Note: the PDK is modified. The flow below ran on ASAP7 with modified .lib files, in which the cells' delays, pin capacitances and power were randomly rescaled. The results are therefore not those of the original ASAP7. The other PDK files (.lef, .gds, wire RC) are unchanged.

**src/rtl/pen_filter.sv**
```systemverilog
// pen_filter: cleans up raw IR-blob camera coordinates for the drawing stage.
//   - Drops "no blob" samples (x or y >= 1023).
//   - Smooths hits with a 2^LOG2_AVG-deep moving average per axis.
//   - Tracks pen-up/pen-down: MISS_LIMIT consecutive misses lift the pen.
//   - Presents each averaged hit on a valid/ready holding register, two
//     cycles after the in_valid strobe. A result that overwrites an
//     unaccepted one sets the sticky overrun flag.
// Optional feature: define PEN_JUMP_REJECT_EN to treat a hit that lies more
//   than JUMP_MAX from the current average (on either axis) as a miss.
// Ports:
//   clk        system clock
//   reset      asynchronous active-low reset
//   in_valid   one-cycle strobe, x/y carry a camera sample
//   x, y       raw camera coordinates (11 bits)
//   out_valid  holding register holds a filtered sample
//   out_ready  consumer accepts when out_valid & out_ready
//   out_x/y    averaged coordinates (10 bits)
//   pen_down   1 while a blob is being tracked
//   overrun    sticky, an unaccepted result was overwritten
module pen_filter #(
    parameter int unsigned LOG2_AVG   = 2,
    parameter int unsigned MISS_LIMIT = 4,
    parameter int unsigned JUMP_MAX   = 64
) (
    input  logic        clk,
    input  logic        reset,
    input  logic        in_valid,
    input  logic [10:0] x,
    input  logic [10:0] y,
    output logic        out_valid,
    input  logic        out_ready,
    output logic [9:0]  out_x,
    output logic [9:0]  out_y,
    output logic        pen_down,
    output logic        overrun
);

    localparam int unsigned DEPTH = 1 << LOG2_AVG;
    localparam int unsigned SW    = 10 + LOG2_AVG;
    localparam int unsigned PW    = LOG2_AVG;
    localparam int unsigned CW    = 4;
    localparam logic [10:0] NO_BLOB = 11'd1023;

    typedef enum logic {
        ST_UP   = 1'b0,
        ST_DOWN = 1'b1
    } state_t;

    state_t          state_q, state_d;
    logic [CW-1:0]   miss_cnt_q, miss_cnt_d;
    logic [PW-1:0]   ptr_q, ptr_d;
    logic [SW-1:0]   sum_x_q, sum_x_d;
    logic [SW-1:0]   sum_y_q, sum_y_d;
    logic [9:0]      win_x_q [DEPTH];
    logic [9:0]      win_x_d [DEPTH];
    logic [9:0]      win_y_q [DEPTH];
    logic [9:0]      win_y_d [DEPTH];
    logic            res_vld_q, res_vld_d;
    logic            pen_down_q, pen_down_d;
    logic            out_valid_q, out_valid_d;
    logic [9:0]      out_x_q, out_x_d;
    logic [9:0]      out_y_q, out_y_d;
    logic            overrun_q, overrun_d;

    logic            blob_c;
    logic            jump_c;
    logic            hit_c;
    logic            miss_c;
    logic [9:0]      smp_x_c;
    logic [9:0]      smp_y_c;

    // Sample classification: only the low 10 bits carry a valid coordinate.
    assign smp_x_c = x[9:0];
    assign smp_y_c = y[9:0];
    assign blob_c  = (x < NO_BLOB) && (y < NO_BLOB);

`ifdef PEN_JUMP_REJECT_EN
    logic [9:0] avg_x_c, avg_y_c;
    logic [9:0] dx_c, dy_c;

    // Distance from the current window average; only meaningful while tracking.
    always_comb begin
        avg_x_c = 10'(sum_x_q >> LOG2_AVG);
        avg_y_c = 10'(sum_y_q >> LOG2_AVG);
        dx_c    = (smp_x_c > avg_x_c) ? (smp_x_c - avg_x_c) : (avg_x_c - smp_x_c);
        dy_c    = (smp_y_c > avg_y_c) ? (smp_y_c - avg_y_c) : (avg_y_c - smp_y_c);
        jump_c  = (state_q == ST_DOWN) &&
                  (({1'b0, dx_c} > 11'(JUMP_MAX)) || ({1'b0, dy_c} > 11'(JUMP_MAX)));
    end
`else
    logic [31:0] unused_jump_max;

    assign unused_jump_max = 32'(JUMP_MAX);
    assign jump_c          = 1'b0;
`endif

    assign hit_c  = in_valid && blob_c && !jump_c;
    assign miss_c = in_valid && !hit_c;

    // State register.
    always_ff @(posedge clk or negedge reset) begin
        if (!reset) begin
            state_q <= ST_UP;
        end else begin
            state_q <= state_d;
        end
    end

    // Next-state, window and running-sum update (stage 1).
    always_comb begin
        state_d    = state_q;
        miss_cnt_d = miss_cnt_q;
        ptr_d      = ptr_q;
        sum_x_d    = sum_x_q;
        sum_y_d    = sum_y_q;
        win_x_d    = win_x_q;
        win_y_d    = win_y_q;
        res_vld_d  = 1'b0;

        case (state_q)
            ST_UP: begin
                // First hit pre-fills the whole window so the average starts exact.
                if (hit_c) begin
                    for (int unsigned i = 0; i < DEPTH; i++) begin
                        win_x_d[PW'(i)] = smp_x_c;
                        win_y_d[PW'(i)] = smp_y_c;
                    end
                    sum_x_d    = SW'(smp_x_c) << LOG2_AVG;
                    sum_y_d    = SW'(smp_y_c) << LOG2_AVG;
                    ptr_d      = '0;
                    miss_cnt_d = '0;
                    res_vld_d  = 1'b1;
                    state_d    = ST_DOWN;
                end
            end
            ST_DOWN: begin
                if (hit_c) begin
                    // ptr_q always points at the oldest slot.
                    win_x_d[ptr_q] = smp_x_c;
                    win_y_d[ptr_q] = smp_y_c;
                    sum_x_d    = sum_x_q + SW'(smp_x_c) - SW'(win_x_q[ptr_q]);
                    sum_y_d    = sum_y_q + SW'(smp_y_c) - SW'(win_y_q[ptr_q]);
                    ptr_d      = ptr_q + PW'(1);
                    miss_cnt_d = '0;
                    res_vld_d  = 1'b1;
                end else if (miss_c) begin
                    if (miss_cnt_q == CW'(MISS_LIMIT - 1)) begin
                        miss_cnt_d = '0;
                        state_d    = ST_UP;
                    end else begin
                        miss_cnt_d = miss_cnt_q + CW'(1);
                    end
                end
            end
            default: begin
                state_d = ST_UP;
            end
        endcase

        pen_down_d = (state_d == ST_DOWN);
    end

    // Output holding register (stage 2).
    always_comb begin
        out_valid_d = out_valid_q;
        out_x_d     = out_x_q;
        out_y_d     = out_y_q;
        overrun_d   = overrun_q;

        if (out_valid_q && out_ready) begin
            out_valid_d = 1'b0;
        end
        // A new result wins over a same-cycle transfer clear.
        if (res_vld_q) begin
            out_valid_d = 1'b1;
            out_x_d     = 10'(sum_x_q >> LOG2_AVG);
            out_y_d     = 10'(sum_y_q >> LOG2_AVG);
            if (out_valid_q && !out_ready) begin
                overrun_d = 1'b1;
            end
        end
    end

    // Datapath registers.
    always_ff @(posedge clk or negedge reset) begin
        if (!reset) begin
            miss_cnt_q  <= '0;
            ptr_q       <= '0;
            sum_x_q     <= '0;
            sum_y_q     <= '0;
            win_x_q     <= '{default: '0};
            win_y_q     <= '{default: '0};
            res_vld_q   <= 1'b0;
            pen_down_q  <= 1'b0;
            out_valid_q <= 1'b0;
            out_x_q     <= '0;
            out_y_q     <= '0;
            overrun_q   <= 1'b0;
        end else begin
            miss_cnt_q  <= miss_cnt_d;
            ptr_q       <= ptr_d;
            sum_x_q     <= sum_x_d;
            sum_y_q     <= sum_y_d;
            win_x_q     <= win_x_d;
            win_y_q     <= win_y_d;
            res_vld_q   <= res_vld_d;
            pen_down_q  <= pen_down_d;
            out_valid_q <= out_valid_d;
            out_x_q     <= out_x_d;
            out_y_q     <= out_y_d;
            overrun_q   <= overrun_d;
        end
    end

    assign out_valid = out_valid_q;
    assign out_x     = out_x_q;
    assign out_y     = out_y_q;
    assign pen_down  = pen_down_q;
    assign overrun   = overrun_q;

endmodule
```
**config.mk**
```make
export PLATFORM = asap7
export DESIGN_NAME = pen_filter
export DESIGN_NICKNAME = d
export VERILOG_FILES = /design/src/rtl/pen_filter.sv
export SDC_FILE = /design/constraint.sdc
export NUM_CORES = 1
export LEC_CHECK = 0
export BUFFER_PORTS_ARGS = -buffer_cell BUFx2_ASAP7_75t_R
export CORE_MARGIN = 1.2
export CORE_UTILIZATION = 57
export CORNER = WC
export CTS_BUF_LIST = BUFx4_ASAP7_75t_R BUFx8_ASAP7_75t_R
export CTS_CLUSTER_DIAMETER = 8
export DETAILED_ROUTE_END_ITERATION = 16
export PLACE_DENSITY_LB_ADDON = 0.05
export SLEW_MARGIN = 20
export SYNTH_ARGS = -nofsm -noshare
export SYNTH_HDL_FRONTEND = slang
export SYNTH_SLANG_ARGS = --single-unit
export TNS_END_PERCENT = 10
export WC_NLDM_LIB_FILES = /design/modified/asap7sc7p5t_AO_RVT_SS_nldm_211120.lib /design/modified/asap7sc7p5t_INVBUF_RVT_SS_nldm_220122.lib /design/modified/asap7sc7p5t_OA_RVT_SS_nldm_211120.lib /design/modified/asap7sc7p5t_SIMPLE_RVT_SS_nldm_211120.lib /design/modified/asap7sc7p5t_SEQ_RVT_SS_nldm_220123.lib
```
**constraint.sdc**
```tcl
# times in ps, capacitances in fF
create_clock -name clk -period 480 [get_ports clk]
set_input_delay 48 -clock clk [delete_from_list [all_inputs] [get_ports clk]]
set_output_delay 48 -clock clk [all_outputs]
set_load 2 [all_outputs]
```
**asap7_excerpts/config.mk**
```make
# From asap7/config.mk (excerpt)
# The design's config.mk overrides what is set with ?=.
export DONT_USE_CELLS          = *x1p*_ASAP7* *xp*_ASAP7*
export DONT_USE_CELLS          += SDF* ICG*
export IO_PLACER_H             ?= M4
export IO_PLACER_V             ?= M5
export MIN_ROUTING_LAYER       ?= M2
export MIN_CLK_ROUTING_LAYER   ?= M4
export MAX_ROUTING_LAYER       ?= M7
```
**asap7_excerpts/tech.lef**
```lef
# From asap7/lef/asap7_tech_1x_201209.lef (excerpt)
LAYER M2
  TYPE ROUTING ;
  DIRECTION HORIZONTAL ;
  WIDTH 0.018 ;
  PITCH 0.045 0.036 ;
END M2
LAYER M3
  TYPE ROUTING ;
  DIRECTION VERTICAL ;
  PITCH 0.036 ;
  WIDTH 0.018 ;
END M3
LAYER M4
  TYPE ROUTING ;
  DIRECTION HORIZONTAL ;
  PITCH 0.048 ;
  WIDTH 0.024 ;
END M4
LAYER M5
  TYPE ROUTING ;
  DIRECTION VERTICAL ;
  PITCH 0.048 ;
  WIDTH 0.024 ;
END M5
LAYER M6
  TYPE ROUTING ;
  DIRECTION HORIZONTAL ;
  PITCH 0.064 ;
  WIDTH 0.032 ;
END M6
LAYER M7
  TYPE ROUTING ;
  DIRECTION VERTICAL ;
  PITCH 0.064 ;
  WIDTH 0.032 ;
  TYPE ROUTING ;
  DIRECTION VERTICAL ;
END M7
# From asap7/lef/asap7sc7p5t_28_R_1x_220121a.lef (excerpt)
SITE asap7sc7p5t
  CLASS CORE ;
  SIZE 0.054 BY 0.270 ;
END asap7sc7p5t
```
**asap7_excerpts/setRC.tcl**
```tcl
# From asap7/setRC.tcl (excerpt)
# Resistance in kohm and capacitance in fF, per um of wire. Final timing uses extracted values instead.
set_layer_rc -layer M2 -resistance 4.62311E-02 -capacitance 1.84542E-01
set_layer_rc -layer M3 -resistance 3.63251E-02 -capacitance 1.53955E-01
set_layer_rc -layer M4 -resistance 2.03083E-02 -capacitance 1.89434E-01
set_layer_rc -layer M5 -resistance 1.93005E-02 -capacitance 1.71593E-01
set_layer_rc -layer M6 -resistance 1.18619E-02 -capacitance 1.76146E-01
set_layer_rc -layer M7 -resistance 1.25311E-02 -capacitance 1.47030E-01
set_wire_rc -signal -resistance 3.23151E-02 -capacitance 1.73323E-01
set_wire_rc -clock -resistance 5.13971E-02 -capacitance 1.44549E-01
```
**asap7_excerpts/modified/cells.lib**
```liberty
/* Modified .lib (not the original ASAP7 values) */
/* Excerpt of the modified library that the flow read. It holds, for a selection of cell families,
   the type with the most total area after synthesis of run 1. It also covers part of the worst
   setup path after synthesis of run 1. Delay tables are given for some arcs of that path, cut to
   the rows and columns near its slews and loads. Of an arc's conditions, only those that set its
   delay on the path are kept. The other tables are samples, cut to their first index points. All
   files have the units and conditions of the first. Other cells, attributes and tables are omitted.
   */
/* /design/modified/asap7sc7p5t_AO_RVT_SS_nldm_211120.lib (modified) */
library (asap7sc7p5t_AO_RVT_SS_nldm_211120) {
  delay_model : table_lookup;
  capacitive_load_unit (1,ff);
  leakage_power_unit : "1pW";
  time_unit : "1ps";
  voltage_unit : "1V";
  nom_voltage : 0.63;
  lu_table_template (delay_template_7x7_x1) {
    variable_1 : input_net_transition;
    variable_2 : total_output_net_capacitance;
  }
  power_lut_template (power_template_7x7_x1) {
    variable_1 : input_transition_time;
    variable_2 : total_output_net_capacitance;
  }
  cell (AO21x1_ASAP7_75t_R) {
    area : 0.08748;
    leakage_power () {
      value : 2297.62;
    }
    pin (Y) {
      direction : output;
      function : "(A1 * A2) + (B)";
      internal_power () {
        related_pin : "B";
        when : "(!A1 * !A2)";
        rise_power (power_template_7x7_x1) {
          index_1 ("5, 10");
          index_2 ("0.72, 1.44, 2.88");
          values ( \
            "0.0437607, 0.0451963, 0.0462934", \
            "0.0424931, 0.0439842, 0.045185" \
          );
        }
      }
    }
    pin (A1) {
      direction : input;
      capacitance : 0.43733;
    }
    pin (A2) {
      direction : input;
      capacitance : 0.449014;
    }
    pin (B) {
      direction : input;
      capacitance : 0.44977;
    }
  }
  cell (AO221x1_ASAP7_75t_R) {
    area : 0.1458;
    pin (Y) {
      direction : output;
      function : "(A1 * A2) + (B1 * B2) + (C)";
      timing () {
        related_pin : "B1";
        timing_sense : positive_unate;
        timing_type : combinational;
        when : "(A1 * !A2 * B2 * !C)";
        cell_fall (delay_template_7x7_x1) {
          index_1 ("5, 10, 20");
          index_2 ("0.72, 1.44");
          values ( \
            "28.5725, 32.3655", \
            "29.3176, 33.1066", \
            "30.874, 34.6708" \
          );
        }
      }
    }
    pin (A1) {
      direction : input;
      capacitance : 0.371582;
    }
    pin (A2) {
      direction : input;
      capacitance : 0.343968;
    }
    pin (B1) {
      direction : input;
      capacitance : 0.411108;
    }
    pin (B2) {
      direction : input;
      capacitance : 0.383402;
    }
    pin (C) {
      direction : input;
      capacitance : 0.380711;
    }
  }
}
/* /design/modified/asap7sc7p5t_INVBUF_RVT_SS_nldm_220122.lib (modified) */
library (asap7sc7p5t_INVBUF_RVT_SS_nldm_211120) {
  lu_table_template (delay_template_7x7_x1) {
    variable_1 : input_net_transition;
    variable_2 : total_output_net_capacitance;
  }
  cell (BUFx2_ASAP7_75t_R) {
    area : 0.0729;
    leakage_power () {
      value : 2319.66;
    }
    pin (Y) {
      direction : output;
      function : "A";
    }
    pin (A) {
      direction : input;
      capacitance : 0.47611;
    }
  }
  cell (BUFx3_ASAP7_75t_R) {
    area : 0.08748;
    pin (Y) {
      direction : output;
      function : "A";
      timing () {
        related_pin : "A";
        timing_sense : positive_unate;
        timing_type : combinational;
        cell_rise (delay_template_7x7_x1) {
          index_1 ("20, 40");
          index_2 ("1.44, 2.88, 5.76, 11.52");
          values ( \
            "21.9859, 25.0105, 30.4332, 40.6786", \
            "27.4174, 30.4767, 35.8751, 46.1132" \
          );
        }
      }
    }
    pin (A) {
      direction : input;
      capacitance : 0.552445;
    }
  }
  cell (INVx1_ASAP7_75t_R) {
    area : 0.04374;
    leakage_power () {
      value : 926.377;
    }
    pin (Y) {
      direction : output;
      function : "!A";
      timing () {
        related_pin : "A";
        timing_sense : negative_unate;
        timing_type : combinational;
        cell_rise (delay_template_7x7_x1) {
          index_1 ("20, 40, 80");
          index_2 ("0.72, 1.44, 2.88");
          values ( \
            "9.2781, 12.2176, 17.8825", \
            "12.3023, 16.364, 22.5125", \
            "16.3052, 21.9609, 30.4536" \
          );
        }
      }
    }
    pin (A) {
      direction : input;
      capacitance : 0.491951;
    }
  }
}
/* /design/modified/asap7sc7p5t_OA_RVT_SS_nldm_211120.lib (modified) */
library (asap7sc7p5t_OA_RVT_SS_nldm_211120) {
  lu_table_template (delay_template_7x7_x1) {
    variable_1 : input_net_transition;
    variable_2 : total_output_net_capacitance;
  }
  cell (OA211x2_ASAP7_75t_R) {
    area : 0.11664;
    leakage_power () {
      value : 4377.2;
    }
    pin (Y) {
      direction : output;
      function : "(A1 * B * C) + (A2 * B * C)";
      timing () {
        related_pin : "A2";
        timing_sense : positive_unate;
        timing_type : combinational;
        cell_fall (delay_template_7x7_x1) {
          index_1 ("5, 10, 20");
          index_2 ("1.44, 2.88, 5.76");
          values ( \
            "24.8197, 27.9415, 32.8997", \
            "25.5033, 28.6223, 33.5562", \
            "26.7509, 29.8625, 34.8188" \
          );
        }
      }
    }
    pin (A1) {
      direction : input;
      capacitance : 0.393691;
    }
    pin (A2) {
      direction : input;
      capacitance : 0.418821;
    }
    pin (B) {
      direction : input;
      capacitance : 0.3175;
    }
    pin (C) {
      direction : input;
      capacitance : 0.326386;
    }
  }
}
/* /design/modified/asap7sc7p5t_SIMPLE_RVT_SS_nldm_211120.lib (modified) */
library (asap7sc7p5t_SIMPLE_RVT_SS_nldm_211120) {
  lu_table_template (delay_template_7x7_x1) {
    variable_1 : input_net_transition;
    variable_2 : total_output_net_capacitance;
  }
  power_lut_template (power_template_7x7_x1) {
    variable_1 : input_transition_time;
    variable_2 : total_output_net_capacitance;
  }
  cell (AND3x1_ASAP7_75t_R) {
    area : 0.08748;
    leakage_power () {
      value : 2246.62;
    }
    pin (Y) {
      direction : output;
      function : "(A * B * C)";
      timing () {
        related_pin : "A";
        timing_sense : positive_unate;
        timing_type : combinational;
        cell_rise (delay_template_7x7_x1) {
          index_1 ("5, 10, 20");
          index_2 ("0.72, 1.44");
          values ( \
            "17.1524, 20.2727", \
            "17.7998, 20.9017", \
            "19.2839, 22.3949" \
          );
        }
      }
    }
    pin (A) {
      direction : input;
      capacitance : 0.466368;
    }
    pin (B) {
      direction : input;
      capacitance : 0.434463;
    }
    pin (C) {
      direction : input;
      capacitance : 0.433792;
    }
  }
  cell (FAx1_ASAP7_75t_R) {
    area : 0.20412;
    leakage_power () {
      value : 3966.22;
    }
    pin (CON) {
      direction : output;
      function : "(!A * !B) + (!A * !CI) + (!B * !CI)";
      timing () {
        related_pin : "B";
        timing_sense : negative_unate;
        timing_type : combinational;
        when : "(A * !CI)";
        cell_fall (delay_template_7x7_x1) {
          index_1 ("10, 20, 40, 80");
          index_2 ("0.72, 1.44");
          values ( \
            "16.7541, 21.3485", \
            "19.0245, 23.6579", \
            "23.6991, 28.3921", \
            "31.2726, 37.2734" \
          );
        }
      }
    }
    pin (SN) {
      direction : output;
      function : "(A * B * !CI) + (A * !B * CI) + (!A * B * CI) + (!A * !B * !CI)";
    }
    pin (A) {
      direction : input;
      capacitance : 1.61416;
    }
    pin (B) {
      direction : input;
      capacitance : 1.76618;
    }
    pin (CI) {
      direction : input;
      capacitance : 1.34026;
    }
  }
  cell (NAND2x1_ASAP7_75t_R) {
    area : 0.08748;
    leakage_power () {
      value : 1009.7;
    }
    pin (Y) {
      direction : output;
      function : "(!A) + (!B)";
      timing () {
        related_pin : "A";
        timing_sense : negative_unate;
        timing_type : combinational;
        cell_rise (delay_template_7x7_x1) {
          index_1 ("5, 10");
          index_2 ("0.72, 1.44, 2.88");
          values ( \
            "12.5298, 16.5029, 24.2816", \
            "13.9062, 17.9133, 25.7243" \
          );
        }
      }
      internal_power () {
        related_pin : "B";
        rise_power (power_template_7x7_x1) {
          index_1 ("5, 10");
          index_2 ("0.72, 1.44");
          values ( \
            "0.0805137, 0.083032", \
            "0.077207, 0.0803603" \
          );
        }
      }
    }
    pin (A) {
      direction : input;
      capacitance : 0.786164;
    }
    pin (B) {
      direction : input;
      capacitance : 0.785777;
    }
  }
  cell (NOR2x1_ASAP7_75t_R) {
    area : 0.08748;
    leakage_power () {
      value : 2001.74;
    }
    pin (Y) {
      direction : output;
      function : "(!A * !B)";
      timing () {
        related_pin : "B";
        timing_sense : negative_unate;
        timing_type : combinational;
        cell_fall (delay_template_7x7_x1) {
          index_1 ("20, 40, 80");
          index_2 ("0.72, 1.44");
          values ( \
            "9.89395, 12.3398", \
            "13.1825, 16.5131", \
            "17.8521, 22.5412" \
          );
        }
      }
    }
    pin (A) {
      direction : input;
      capacitance : 0.836782;
    }
    pin (B) {
      direction : input;
      capacitance : 0.850532;
    }
  }
  cell (OR3x1_ASAP7_75t_R) {
    area : 0.08748;
    leakage_power () {
      value : 1478.14;
    }
    pin (Y) {
      direction : output;
      function : "(A) + (B) + (C)";
      timing () {
        related_pin : "A";
        timing_sense : positive_unate;
        timing_type : combinational;
        cell_rise (delay_template_7x7_x1) {
          index_1 ("5, 10");
          index_2 ("0.72, 1.44");
          values ( \
            "12.3205, 15.4417", \
            "13.4374, 16.574" \
          );
        }
      }
    }
    pin (A) {
      direction : input;
      capacitance : 0.58213;
    }
    pin (B) {
      direction : input;
      capacitance : 0.541557;
    }
    pin (C) {
      direction : input;
      capacitance : 0.542109;
    }
  }
  cell (TIEHIx1_ASAP7_75t_R) {
    area : 0.04374;
    leakage_power () {
      value : 1.30908;
    }
    pin (H) {
      direction : output;
      function : "1";
    }
  }
  cell (XNOR2x2_ASAP7_75t_R) {
    area : 0.16038;
    leakage_power () {
      value : 3771.95;
    }
    pin (Y) {
      direction : output;
      function : "(A * B) + (!A * !B)";
      timing () {
        related_pin : "B";
        timing_sense : positive_unate;
        timing_type : combinational;
        when : "A";
        cell_fall (delay_template_7x7_x1) {
          index_1 ("10, 20, 40");
          index_2 ("1.44, 2.88");
          values ( \
            "28.3587, 32.1919", \
            "29.9552, 33.7974", \
            "33.1428, 36.9719" \
          );
        }
      }
    }
    pin (A) {
      direction : input;
      capacitance : 0.766862;
    }
    pin (B) {
      direction : input;
      capacitance : 0.729972;
    }
  }
}
/* /design/modified/asap7sc7p5t_SEQ_RVT_SS_nldm_220123.lib (modified) */
library (asap7sc7p5t_SEQ_RVT_SS_nldm_220123) {
  lu_table_template (delay_template_7x7) {
    variable_1 : input_net_transition;
    variable_2 : total_output_net_capacitance;
  }
  power_lut_template (passive_power_template_7x1) {
    variable_1 : input_transition_time;
  }
  cell (DFFASRHQNx1_ASAP7_75t_R) {
    area : 0.37908;
    leakage_power () {
      value : 7368.08;
    }
    pin (QN) {
      direction : output;
      function : "IQN";
      timing () {
        related_pin : "CLK";
        timing_sense : non_unate;
        timing_type : rising_edge;
        cell_rise (delay_template_7x7) {
          index_1 ("5, 10");
          index_2 ("1.44, 2.88, 5.76, 11.52");
          values ( \
            "46.7835, 54.3337, 66.8298, 88.5539", \
            "47.8232, 55.3712, 67.867, 89.5927" \
          );
        }
      }
    }
    pin (CLK) {
      direction : input;
      capacitance : 0.399263;
      internal_power () {
        when : "(!D * !RESETN * !SETN * !QN)";
        rise_power (passive_power_template_7x1) {
          index_1 ("5, 10, 20");
          values ( \
            "0.171937, 0.170664, 0.168647" \
          );
        }
      }
    }
    pin (D) {
      direction : input;
      capacitance : 0.485586;
    }
    pin (RESETN) {
      direction : input;
      capacitance : 0.647703;
    }
    pin (SETN) {
      direction : input;
      capacitance : 0.944297;
    }
    ff (IQN,IQNN) {
      clear : "!SETN";
      clocked_on : "CLK";
      next_state : "!D";
      preset : "!RESETN";
    }
  }
}
```
# results with the modified .lib
**Yosys cells after proc, flatten, opt, wreduce, memory -nomap -nowiden**

Cells that the tools add are included.
W data, S select, Z words.

- Bits in registers: 134
- Latch bits: 0
- Memory bits (writable): 0
- ROM bits: 0
- Output and inout port bits: 23
- Memories: 0

- Add/subtract/negate cells: 6
- Multiply operators: 0
- Divide/modulo/power cells: 0
- Magnitude comparators: 4
- Eq/ne operators: 4
- Shift-type cells: 0
- Muxes and demuxes: 37
- Bitwise operators: 2
- Reduce and logical (&&, ||, !) cells: 12

Operators with widths:

| operator | number |
|---|---|
| $mux W40 | 4 |
| $pmux W40 S2 | 2 |
| $bwmux W40 | 2 |
| $mux W10 | 5 |
| $mux W12 | 4 |
| $pmux W12 S2 | 2 |
| $bmux W10 S2 | 2 |
| $add A12 B10 Y12 | 2 |
| $sub A12 B10 Y12 | 2 |
| $lt A11 B10 Y1 const B | 2 |
| $demux W10 S2 | 1 |
| $mux W4 | 4 |
| $pmux W4 S2 | 1 |
| $logic_and A1 B1 Y1 | 6 |
| $mux W1 | 6 |
| $reduce_and A2 Y1 | 3 |
| $add A4 B1 Y4 const B | 1 |
| $eq A4 B2 Y1 const B | 1 |
| $mux W2 | 2 |
| $pmux W2 S2 | 1 |
| $ge A3 B3 Y1 const B | 1 |
| $lt A3 B1 Y1 const B | 1 |
| $ne A3 B1 Y1 const B | 1 |
| $not A2 Y3 | 1 |
| other kinds (7) | 8 |

**Depth between registers and ports, before layout**

Gate-level depths: netlist of run 1.

- Depth in word-level cells: 8
- Gate-level depth with buffers: 16

**Worst setup path before layout of run 1**

Ideal clock, no wire load.

- Path kind: register -> register
- From: reg ptr_q[0]
- To: reg sum_x_q[8]
- Library setup time: 19.5 ps
- Data arrival time: 525.8 ps
- Data required time: 460.5 ps
- Slack: -65.3 ps
- Cell stages (with the launch flop): 17
- Cell sequence: DFFASRHQNx1 BUFx3 BUFx2 BUFx2 NOR2x1 AO21x1 AO21x1 FAx1 INVx1 FAx1 AO21x1 AO221x1 AO31x2 MAJx2 XNOR2x2 OA211x2 AOI21x1

- Longest elaborated chain between the ends: 7

RTL lines:

| what | RTL line | RTL |
|---|---|---|
| from (decl) | 51 | `logic [PW-1:0] ptr_q, ptr_d;` |
| from (signal assigned) | 201 | `ptr_q <= ptr_d;` |
| $not A2 Y3 (not written as such) | 141 | `sum_x_d = sum_x_q + SW'(smp_x_c) - SW'(win_x_q[ptr_q]);` |
| $bmux W10 S2 | 141 |  |
| $mux W10 (not written as such) (2 in series) | 141 |  |
| $sub A12 B10 Y12 | 141 |  |
| $mux W12 | 137 | `if (hit_c) begin` |
| $pmux W12 S2 | 120 | `case (state_q)` |
| to (signal assigned) | 202 | `sum_x_q <= sum_x_d;` |
| to (decl) | 52 | `logic [SW-1:0] sum_x_q, sum_x_d;` |

No other way between the ends. The select of a mux whose other input is x is not followed.
A chain may end at the register's enable or synchronous reset.

**Worst setup path in the final report of run 1**

- From: reg ptr_q[0]
- To: reg sum_y_q[8]

- Longest elaborated chain between the ends: 7

RTL lines:

| what | RTL line | RTL |
|---|---|---|
| $not A2 Y3 (not written as such) | 142 | `sum_y_d = sum_y_q + SW'(smp_y_c) - SW'(win_y_q[ptr_q]);` |
| $bmux W10 S2 | 142 |  |
| $mux W10 (not written as such) (2 in series) | 142 |  |
| $sub A12 B10 Y12 | 142 |  |
| $mux W12 | 137 |  |
| $pmux W12 S2 | 120 |  |
| to (signal assigned) | 203 | `sum_y_q <= sum_y_d;` |
| to (decl) | 53 | `logic [SW-1:0] sum_y_q, sum_y_d;` |

No other way between the ends. The select of a mux whose other input is x is not followed.

**The excerpt's cells in the synthesized netlist of run 1**

Instances and area:

| cell type | number | total area (um2) |
|---|---|---|
| DFFASRHQNx1 | 134 | 50.797 |
| AO21x1 | 108 | 9.448 |
| NAND2x1 | 90 | 7.873 |
| NOR2x1 | 64 | 5.599 |
| INVx1 | 127 | 5.555 |
| OA211x2 | 41 | 4.782 |
| FAx1 | 20 | 4.082 |
| AND3x1 | 38 | 3.324 |
| BUFx2 | 44 | 3.208 |
| XNOR2x2 | 18 | 2.887 |
| OR3x1 | 16 | 1.400 |
| BUFx3 | 9 | 0.787 |
| AO221x1 | 5 | 0.729 |
| TIEHIx1 | 1 | 0.044 |
| other types (31) | 211 | 24.917 |
| all cells | 926 | 125.432 |

**Cell delays on the worst setup path before layout of run 1**

Ideal clock, no wire load.

- Path kind: register -> register
- Clock arrival at the launching flip-flop: 0.0 ps

Arcs:

| cell type | pins | edges | input transition (ps) | fanout | load (fF) | cell delay (ps) | arrival at the output (ps) |
|---|---|---|---|---|---|---|---|
| DFFASRHQNx1 | CLK to QN | rise to rise | 0.0 | 4 | 2.91 | 53.4 | 53.4 |
| BUFx3 | A to Y | rise to rise | 35.1 | 10 | 4.78 | 32.7 | 86.1 |
| BUFx2 | A to Y | rise to rise | 23.7 | 10 | 5.65 | 37.0 | 123.2 |
| BUFx2 | A to Y | rise to rise | 36.9 | 10 | 8.51 | 48.2 | 171.3 |
| NOR2x1 | B to Y | rise to fall | 53.2 | 1 | 0.45 | 13.3 | 184.6 |
| AO21x1 | B to Y | fall to fall | 12.3 | 1 | 0.45 | 21.6 | 206.3 |
| AO21x1 | A2 to Y | fall to fall | 8.8 | 1 | 1.34 | 23.1 | 229.4 |
| FAx1 | CI to CON | fall to rise | 14.7 | 6 | 3.81 | 49.5 | 278.8 |
| FAx1 | CON to SN | rise to fall | 96.2 | 3 | 2.16 | 35.3 | 314.2 |
| INVx1 | A to Y | fall to rise | 53.5 | 1 | 1.77 | 19.8 | 334.0 |
| FAx1 | B to CON | rise to fall | 24.0 | 2 | 1.21 | 23.1 | 357.1 |
| AO21x1 | B to Y | fall to fall | 29.9 | 2 | 0.84 | 26.2 | 383.3 |
| AO221x1 | B1 to Y | fall to fall | 12.8 | 2 | 1.24 | 32.5 | 415.8 |
| AO31x2 | A1 to Y | fall to fall | 17.0 | 1 | 0.85 | 19.5 | 435.3 |
| MAJx2 | C to Y | fall to fall | 7.9 | 2 | 1.44 | 29.5 | 464.8 |
| XNOR2x2 | B to Y | fall to fall | 13.6 | 1 | 0.42 | 26.2 | 491.0 |
| OA211x2 | A2 to Y | fall to fall | 9.5 | 1 | 0.90 | 24.3 | 515.3 |
| AOI21x1 | B to Y | fall to rise | 11.1 | 1 | 0.49 | 10.5 | 525.8 |

- Data arrival time: 525.8 ps
- Data required time: 460.5 ps
- Slack: -65.3 ps

# results with the modified .lib
==> impl_metrics.json, run 1 <==
{
  "worst-r2r-cell-count": 14,
  "cts-root-to-sink-buffers": 2,
  "synthArstFlopShare_pct": 100,
  "startpoint_type": "register",
  "cts_sinks": 134,
  "outcome": "finished, violations left",
  "final_cell_area_um2": 144,
  "synthesis.instances": 926,
  "area_enclosed_by_the_die_boundary_um2": 297,
  "r2r_end": "sum_y_q[8]",
  "max_stage_delay_cell_worst_path": "FAx1",
  "post-route-util_pct": 66.9,
  "hold_viol_final": 0,
  "cp_slowest_stage_delay_ps": 68,
  "wire_per_inst_um": 1.98,
  "worstMarginPinSlew_ps": 215,
  "pin_count": 49,
  "cell_taking_the_most_area_after_synthesis": "DFFASRHQNx1",
  "num-nets-final": 1176,
  "clock_tree.root_cell": "BUFx4",
  "cap_viol_max_count": 0,
  "fraction_of_the_mapped_netlist_area_in_compound_gates_pct": 22.3,
  "yosys_warnings": 1,
  "rsz0062_at_grt": "true",
  "synth_adder_area_share_pct": 4.20,
  "cp.arrival_ps": 548,
  "finish.cell_count_without_fillers": 1251,
  "yosys.area_share.simple_pct": 19.6,
  "overflow": 0,
  "synth_comb_area_leader": "compound AO/OA/AOI/OAI gates",
  "grt_start_max_net_pins": 67,
  "tritoncts_clock_tree": "built",
  "cts_buffers": 17,
  "synth_top_area_share_pct": 40.5,
  "place.gp.congestion": 0.564,
  "areaGrowthSynthToFinish_pct": 14.6,
  "synth-seq-cells": 134,
  "clock_tree.htree_level_count": 4,
  "power-per-cell-area_nw_per_um2": 13100,
  "place.detailed.instances": 1178,
  "io_buffer_count": 48,
  "timing.critical_path.from": "ptr_q[0]",
  "fp.dieW_um": 17.2,
  "final.min_clock_period_ps": 481,
  "crit_end": "sum_y_q[8]",
  "total_number_of_vias": 8817,
  "final_antenna_net_count": 0,
  "drtPass1Iterations": 4,
  "yosysMostFrequentCell": "DFFASRHQNx1",
  "dominantRegCellSynth": "DFFASRHQNx1",
  "aggregate_global_route_resource_usage_pct": 10.1,
  "clkTransAtPathRegs_ps": 21,
  "violations": "setup timing",
  "synth.yosys.seq_area_share_pct": 40.5,
  "drt-total-wl_um": 2480,
  "regToRegStartpoint": "ptr_q[0]",
  "placeableCoreArea_um2": 215,
  "synth_xor_xnor_area_share_pct": 4.63,
  "largest_cells_by_area_after_synthesis": "DFFASRHQNx1 40%, AO21x1 7.5%, NAND2x1 6.3%, NOR2x1 4.5%, INVx1 4.4%",
  "vias_in_the_first_global_route": 7732,
  "drc": 0,
  "post_synth.cell_area_avg_um2": 0.135,
  "holdWs_ps": 10.1,
  "drtIter0Drc": 202,
  "period_share_pct": 100,
  "worst_slack_ps": -1.14,
  "timing.critical_path.cells": "BUFx6f -> BUFx3 -> NAND2x1 -> OA211x2 -> AO21x1 -> FAx1 -> BUFx3 -> AO22x1 -> AO221x1 -> AO31x2 -> MAJx2 -> XNOR2x2 -> OA211x2 -> AOI21x1",
  "maximum_vdd_drop_v": 0.00479,
  "layout-drive-gt1-share_pct": 29.8,
  "dpl-instance-area_um2": 135,
  "post-layout-total-power_w": 0.00188,
  "initial_utilization_pct": 58.4,
  "place_hpwl_um": 1690,
  "max_freq_mhz": 2080,
  "finalMaxSlewViolations": 0,
  "netlist_area_um2": 125,
  "grt_first_pass_wirelength_um": 3960,
  "placement_rows": 54,
  "clk-insertion-delay-late_ps": 90,
  "drt-m2-wl_um": 991,
  "timing.hold.worst.class": "in -> reg",
  "leakage_nw": 1950,
  "diodes": 0,
  "die_height_um": 17.2,
  "worstSetupPathType": "reg -> reg",
  "worstPathMaxFanout": 5,
  "m3WireLength_um": 1180,
  "relSlewSlack_pct": 33.0,
  "timing.clock.skew_ps": 6.27,
  "crit_path_end_kind": "register",
  "r2r_slack_ps": -1,
  "setup-violations-final": 1,
  "cp_data_required_time_ps": 547,
  "m4_length_um": 265,
  "via_per_inst": 7.05,
  "post_synth_num_cell_types": 45,
  "synthTopCellsByCount": "134 x DFFASRHQNx1, 127 x INVx1, 108 x AO21x1"
}
==> stage by stage <==
stage	setup slack, ps	setup TNS, ps
6_report	-1.14	-1.14
5_1_grt	-10.8	-28.2
4_1_cts	-1.87	-2.66
3_5_place_dp	0.458	0
3_3_place_gp	7.44	0
2_1_floorplan	-19.3	-51.6
==> worst min path at each step <==
| stage | to | start | cells after the start |
|---|---|---|---|
| global placement | out_valid | out_valid | 1 |
| detailed placement | out_valid | out_valid | 1 |
| CTS | miss_cnt_q[3] | in_valid | 3 |
| floorplan | miss_cnt_q[0] | reset | 0 |
| global route | win_x_q[11] | x[1] | 3 |
| finish | win_x_q[11] | x[1] | 3 |
==> metal layers <==
metal,track usage (%),share of wire (%)
M5,1.93,1.7
M7,0,0
M6,0,0
M4,2.12,11
M2,26.6,40
M3,19.0,48
==> flip-flops by register name, summed over array words and instances, names as in the netlist <==
signal,cells
res_vld_q,1
overrun,1
win_x_q,40
sum_y_q,12
out_y,10
pen_down,1
out_valid,1
out_x,10
ptr_q,2
win_y_q,40
miss_cnt_q,4
sum_x_q,12
==> cells by family after synthesis <==
family                     after synthesis
other                                    1
xor gates and xnor gates                36
and+or+nand+nor                        271
DFF                                    134
adders and majority gates               29
buffers and inverters                  189
AOI/OAI and AO/OA                      266
==> layout by cell type (no fill, tap or decap), drive strengths merged, types with 4 or more instances in the layout <==
master	netlist	final
XNOR2	20	20
XOR2	16	16
OR2	13	13
AND2	18	18
OA21	46	46
BUF	60	130
TIEHI	1	134
FA	20	20
AOI21	17	17
AND4	10	10
AND3	38	38
MAJ	9	9
NOR2	64	64
OA22	4	4
AO32	4	4
OR4	12	12
INV	129	140
OA211	41	41
OR3	17	17
AO221	5	5
DFFASRHQN	134	134
AO22	6	6
NAND2	92	92
OAI21	7	7
AO21	127	127
==> power breakdown <==
group	total [W]	internal, W	switching (W)
registers	0.000452	0.000352	0.0000994
clock network	0.000188	0.0000798	0.000108
logic	0.00124	0.000596	0.000647
total	0.00188	0.00103	0.000855
==> cell type report <==
class / instances / area, um2
Clock inverter: 14 / 2.10
Tie cell: 134 / 5.86
Inverter: 129 / 5.69
Timing Repair Buffer: 112 / 9.45
Sequential cell: 134 / 50.8
Fill cell: 1170 / 71.2
Multi-Input combinational cell: 602 / 63.7
Tap cell: 108 / 3.15
Clock buffer: 18 / 3.00
==> critical path, delay by kind of cell, from the launching register on <==
kind                       cells  cell delay (ps)
buffers and inverters          3               87
xor gates and xnor gates       1               27
DFF                            1               58
AOI/OAI and AO/OA              7              176
adders and majority gates      2               99
and+or+nand+nor                1                9
==> timing repair <==
| item | 4_1_cts | 5_1_grt |
|---|---|---|
| hold buffers | 22 | 2 |
| cloned | 0 | 2 |
| setup endpoints to repair | 3 | 9 |
| hold endpoints to repair | 48 | 3 |
| setup buffers | 2 | 13 |
| resized for setup | 1 | 6 |
| pin swaps | 1 | 8 |
Note: power is estimated with default switching activity, not from simulation.
==> inputs of run 2 (changes only) <==
Settings changed: CORE_UTILIZATION 57 to 60, TNS_END_PERCENT 10 to 20.
Clock period 480 ps to 540 ps, I/O delays scaled along.
# results with the modified .lib
==> impl_metrics.json, run 2 (synthesized netlist as in run 1, its figures left out) <==
{
  "r2r_slack_ps": 33,
  "largest_regs": "win_x_q: 40 flops, win_y_q: 40 flops",
  "drt-total-wl_um": 2410,
  "timing.hold.worst.class": "in -> reg",
  "rsz0062_at_grt": "false",
  "areaGrowthSynthToFinish_pct": 12.4,
  "layout-drive-gt1-share_pct": 27.9,
  "fill_cells": 1099,
  "finish.cell_count_without_fillers": 1220,
  "io_buffer_count": 48,
  "hold_viol_final": 0,
  "wire_per_inst_um": 1.98,
  "finalMaxSlewViolations": 0,
  "max_freq_mhz": 1970,
  "power-per-cell-area_nw_per_um2": 11400,
  "initial_utilization_pct": 62.2,
  "cap_viol_max_count": 0,
  "startpoint_type": "register",
  "die_height_um": 16.9,
  "drtPass1Iterations": 4,
  "clk-insertion-delay-late_ps": 92,
  "setup-violations-final": 0,
  "area_taken_by_flip_flops_and_latches_um2": 50.8,
  "cts-hold-fix-buffers": 21,
  "maximum_vdd_drop_v": 0.00450,
  "overflow": 0,
  "postCtsResizedCells": 0,
  "cts.repair_timing.setup_buffer_count": 0,
  "multi_input_area_um2": 63.6,
  "pin_count": 49,
  "final_cell_area_um2": 141,
  "area_enclosed_by_the_die_boundary_um2": 284,
  "leakage_nw": 1880,
  "worstSetupPathType": "reg -> reg",
  "r2r_end": "sum_y_q[8]",
  "final_cell_mix": "134 x DFFASRHQNx1, 134 x TIEHIx1, 127 x INVx1",
  "worst_slack_ps": 32.5,
  "clock_power_share_pct": 10.2,
  "place.gp.congestion": 0.573,
  "tritoncts_clock_tree": "built",
  "power.sequential.fraction_pct": 24.6,
  "cts_sinks": 134,
  "place.detailed.instances": 1165,
  "drc": 0,
  "period_share_pct": 94.0,
  "cp.arrival_ps": 576,
  "vias_in_the_first_global_route": 7573,
  "num-nets-final": 1149,
  "post-route-util_pct": 69.9,
  "diodes": 0,
  "finalSetupTns_ps": 0,
  "fp.dieW_um": 16.9,
  "grt_first_pass_wirelength_um": 3840,
  "cts_buffers": 17,
  "relSlewSlack_pct": 33.5,
  "dpl-instance-area_um2": 134,
  "via_per_inst": 7.07,
  "grt_start_max_net_pins": 60,
  "worstMarginPinSlew_ps": 213,
  "hold_path_depth": 3,
  "cp_data_required_time_ps": 609,
  "hold-path-endpoint": "miss_cnt_q[2]",
  "crit_path_end_kind": "register",
  "aggregate_global_route_resource_usage_pct": 10.5,
  "drtIter0Drc": 220,
  "clock_tree.htree_level_count": 4,
  "place_hpwl_um": 1660,
  "p_int_w": 0.000870,
  "placeableCoreArea_um2": 202,
  "clock_tree.root_cell": "BUFx4",
  "outcome": "finished, final reports clean",
  "placement_rows": 52,
  "regToRegStartpoint": "ptr_q[0]",
  "worstPathMaxFanout": 32,
  "hold_path_startpoint": "in_valid",
  "worst-r2r-cell-count": 13,
  "cts-root-to-sink-buffers": 2,
  "power_switching_w": 0.000742,
  "timing.clock.skew_ps": 6.99,
  "gate_power_share_pct": 65.3,
  "clkTransAtPathRegs_ps": 20,
  "setup_slack_placement_ps": 43.5,
  "final.min_clock_period_ps": 507,
  "final_antenna_net_count": 0,
  "p_sw_share_pct": 46.0,
  "total_number_of_vias": 8624
}
[run 2: how the worst max path moves through the flow]
stage	from	to	slack [ps]	cells past startpoint
2_1_floorplan	ptr_q[0]	sum_x_q[8]	2	16
3_3_place_gp	ptr_q[0]	sum_y_q[8]	53	13
3_5_place_dp	ptr_q[0]	sum_y_q[8]	44	13
4_1_cts	ptr_q[0]	sum_y_q[8]	35	13
5_1_grt	ptr_q[0]	sum_y_q[8]	18	13
6_report	ptr_q[0]	sum_y_q[8]	33	13
[run 2: worst max-delay path: stages, from the launching register on]
cell         delay [ps]
DFFASRHQNx1          51
BUFx6f               40
BUFx6f               37
NAND2x1              12
OA211x2              26
AO21x1               26
FAx1                 94
AO22x1               39
AO221x1              36
AO31x2               21
MAJx2                32
XNOR2x2              27
OA211x2              25
AOI21x1              12
[run 2: layout make-up]
cell class | count | area share (%)
clock buffers | 18 | 2.13
inverters | 129 | 4.03
tie cells | 134 | 4.16
flip-flops and latches | 134 | 36.0
clock inverters | 14 | 1.74
repair buffers | 85 | 4.68
multi-input cells | 602 | 45.1
well taps | 104 | 2.15
[run 2: per-stage QoR]
stage	hold WS (ps)	total power (W)
after floorplan	38.2	0.00130
after global routing	0.408	0.00169
after global placement	44.0	0.00142
after detailed placement	44.7	0.00143
final	5.74	0.00161
after CTS	2.66	0.00161
[run 2: per-layer routing]
| metal | vias to the layer above | track usage, % | routed length (um) |
|---|---|---|---|
| M7 | - | 0 | 0 |
| M6 | 0 | 0 | 0 |
| M5 | 0 | 2.02 | 44 |
| M4 | 46 | 2.61 | 251 |
| M3 | 502 | 19.7 | 1160 |
| M2 | 4830 | 27.1 | 956 |
| M1 | 3246 | - | - |
[run 2: power groups by stage]
| stage | sequential (W) | clock [W] | combinational [W] |
|---|---|---|---|
| 2_1_floorplan | 0.000384 | 0 | 0.000920 |
| 3_3_place_gp | 0.000398 | 0 | 0.00103 |
| 3_5_place_dp | 0.000399 | 0 | 0.00104 |
| 4_1_cts | 0.000396 | 0.000167 | 0.00104 |
| 5_1_grt | 0.000404 | 0.000175 | 0.00111 |
| 6_report | 0.000396 | 0.000165 | 0.00105 |
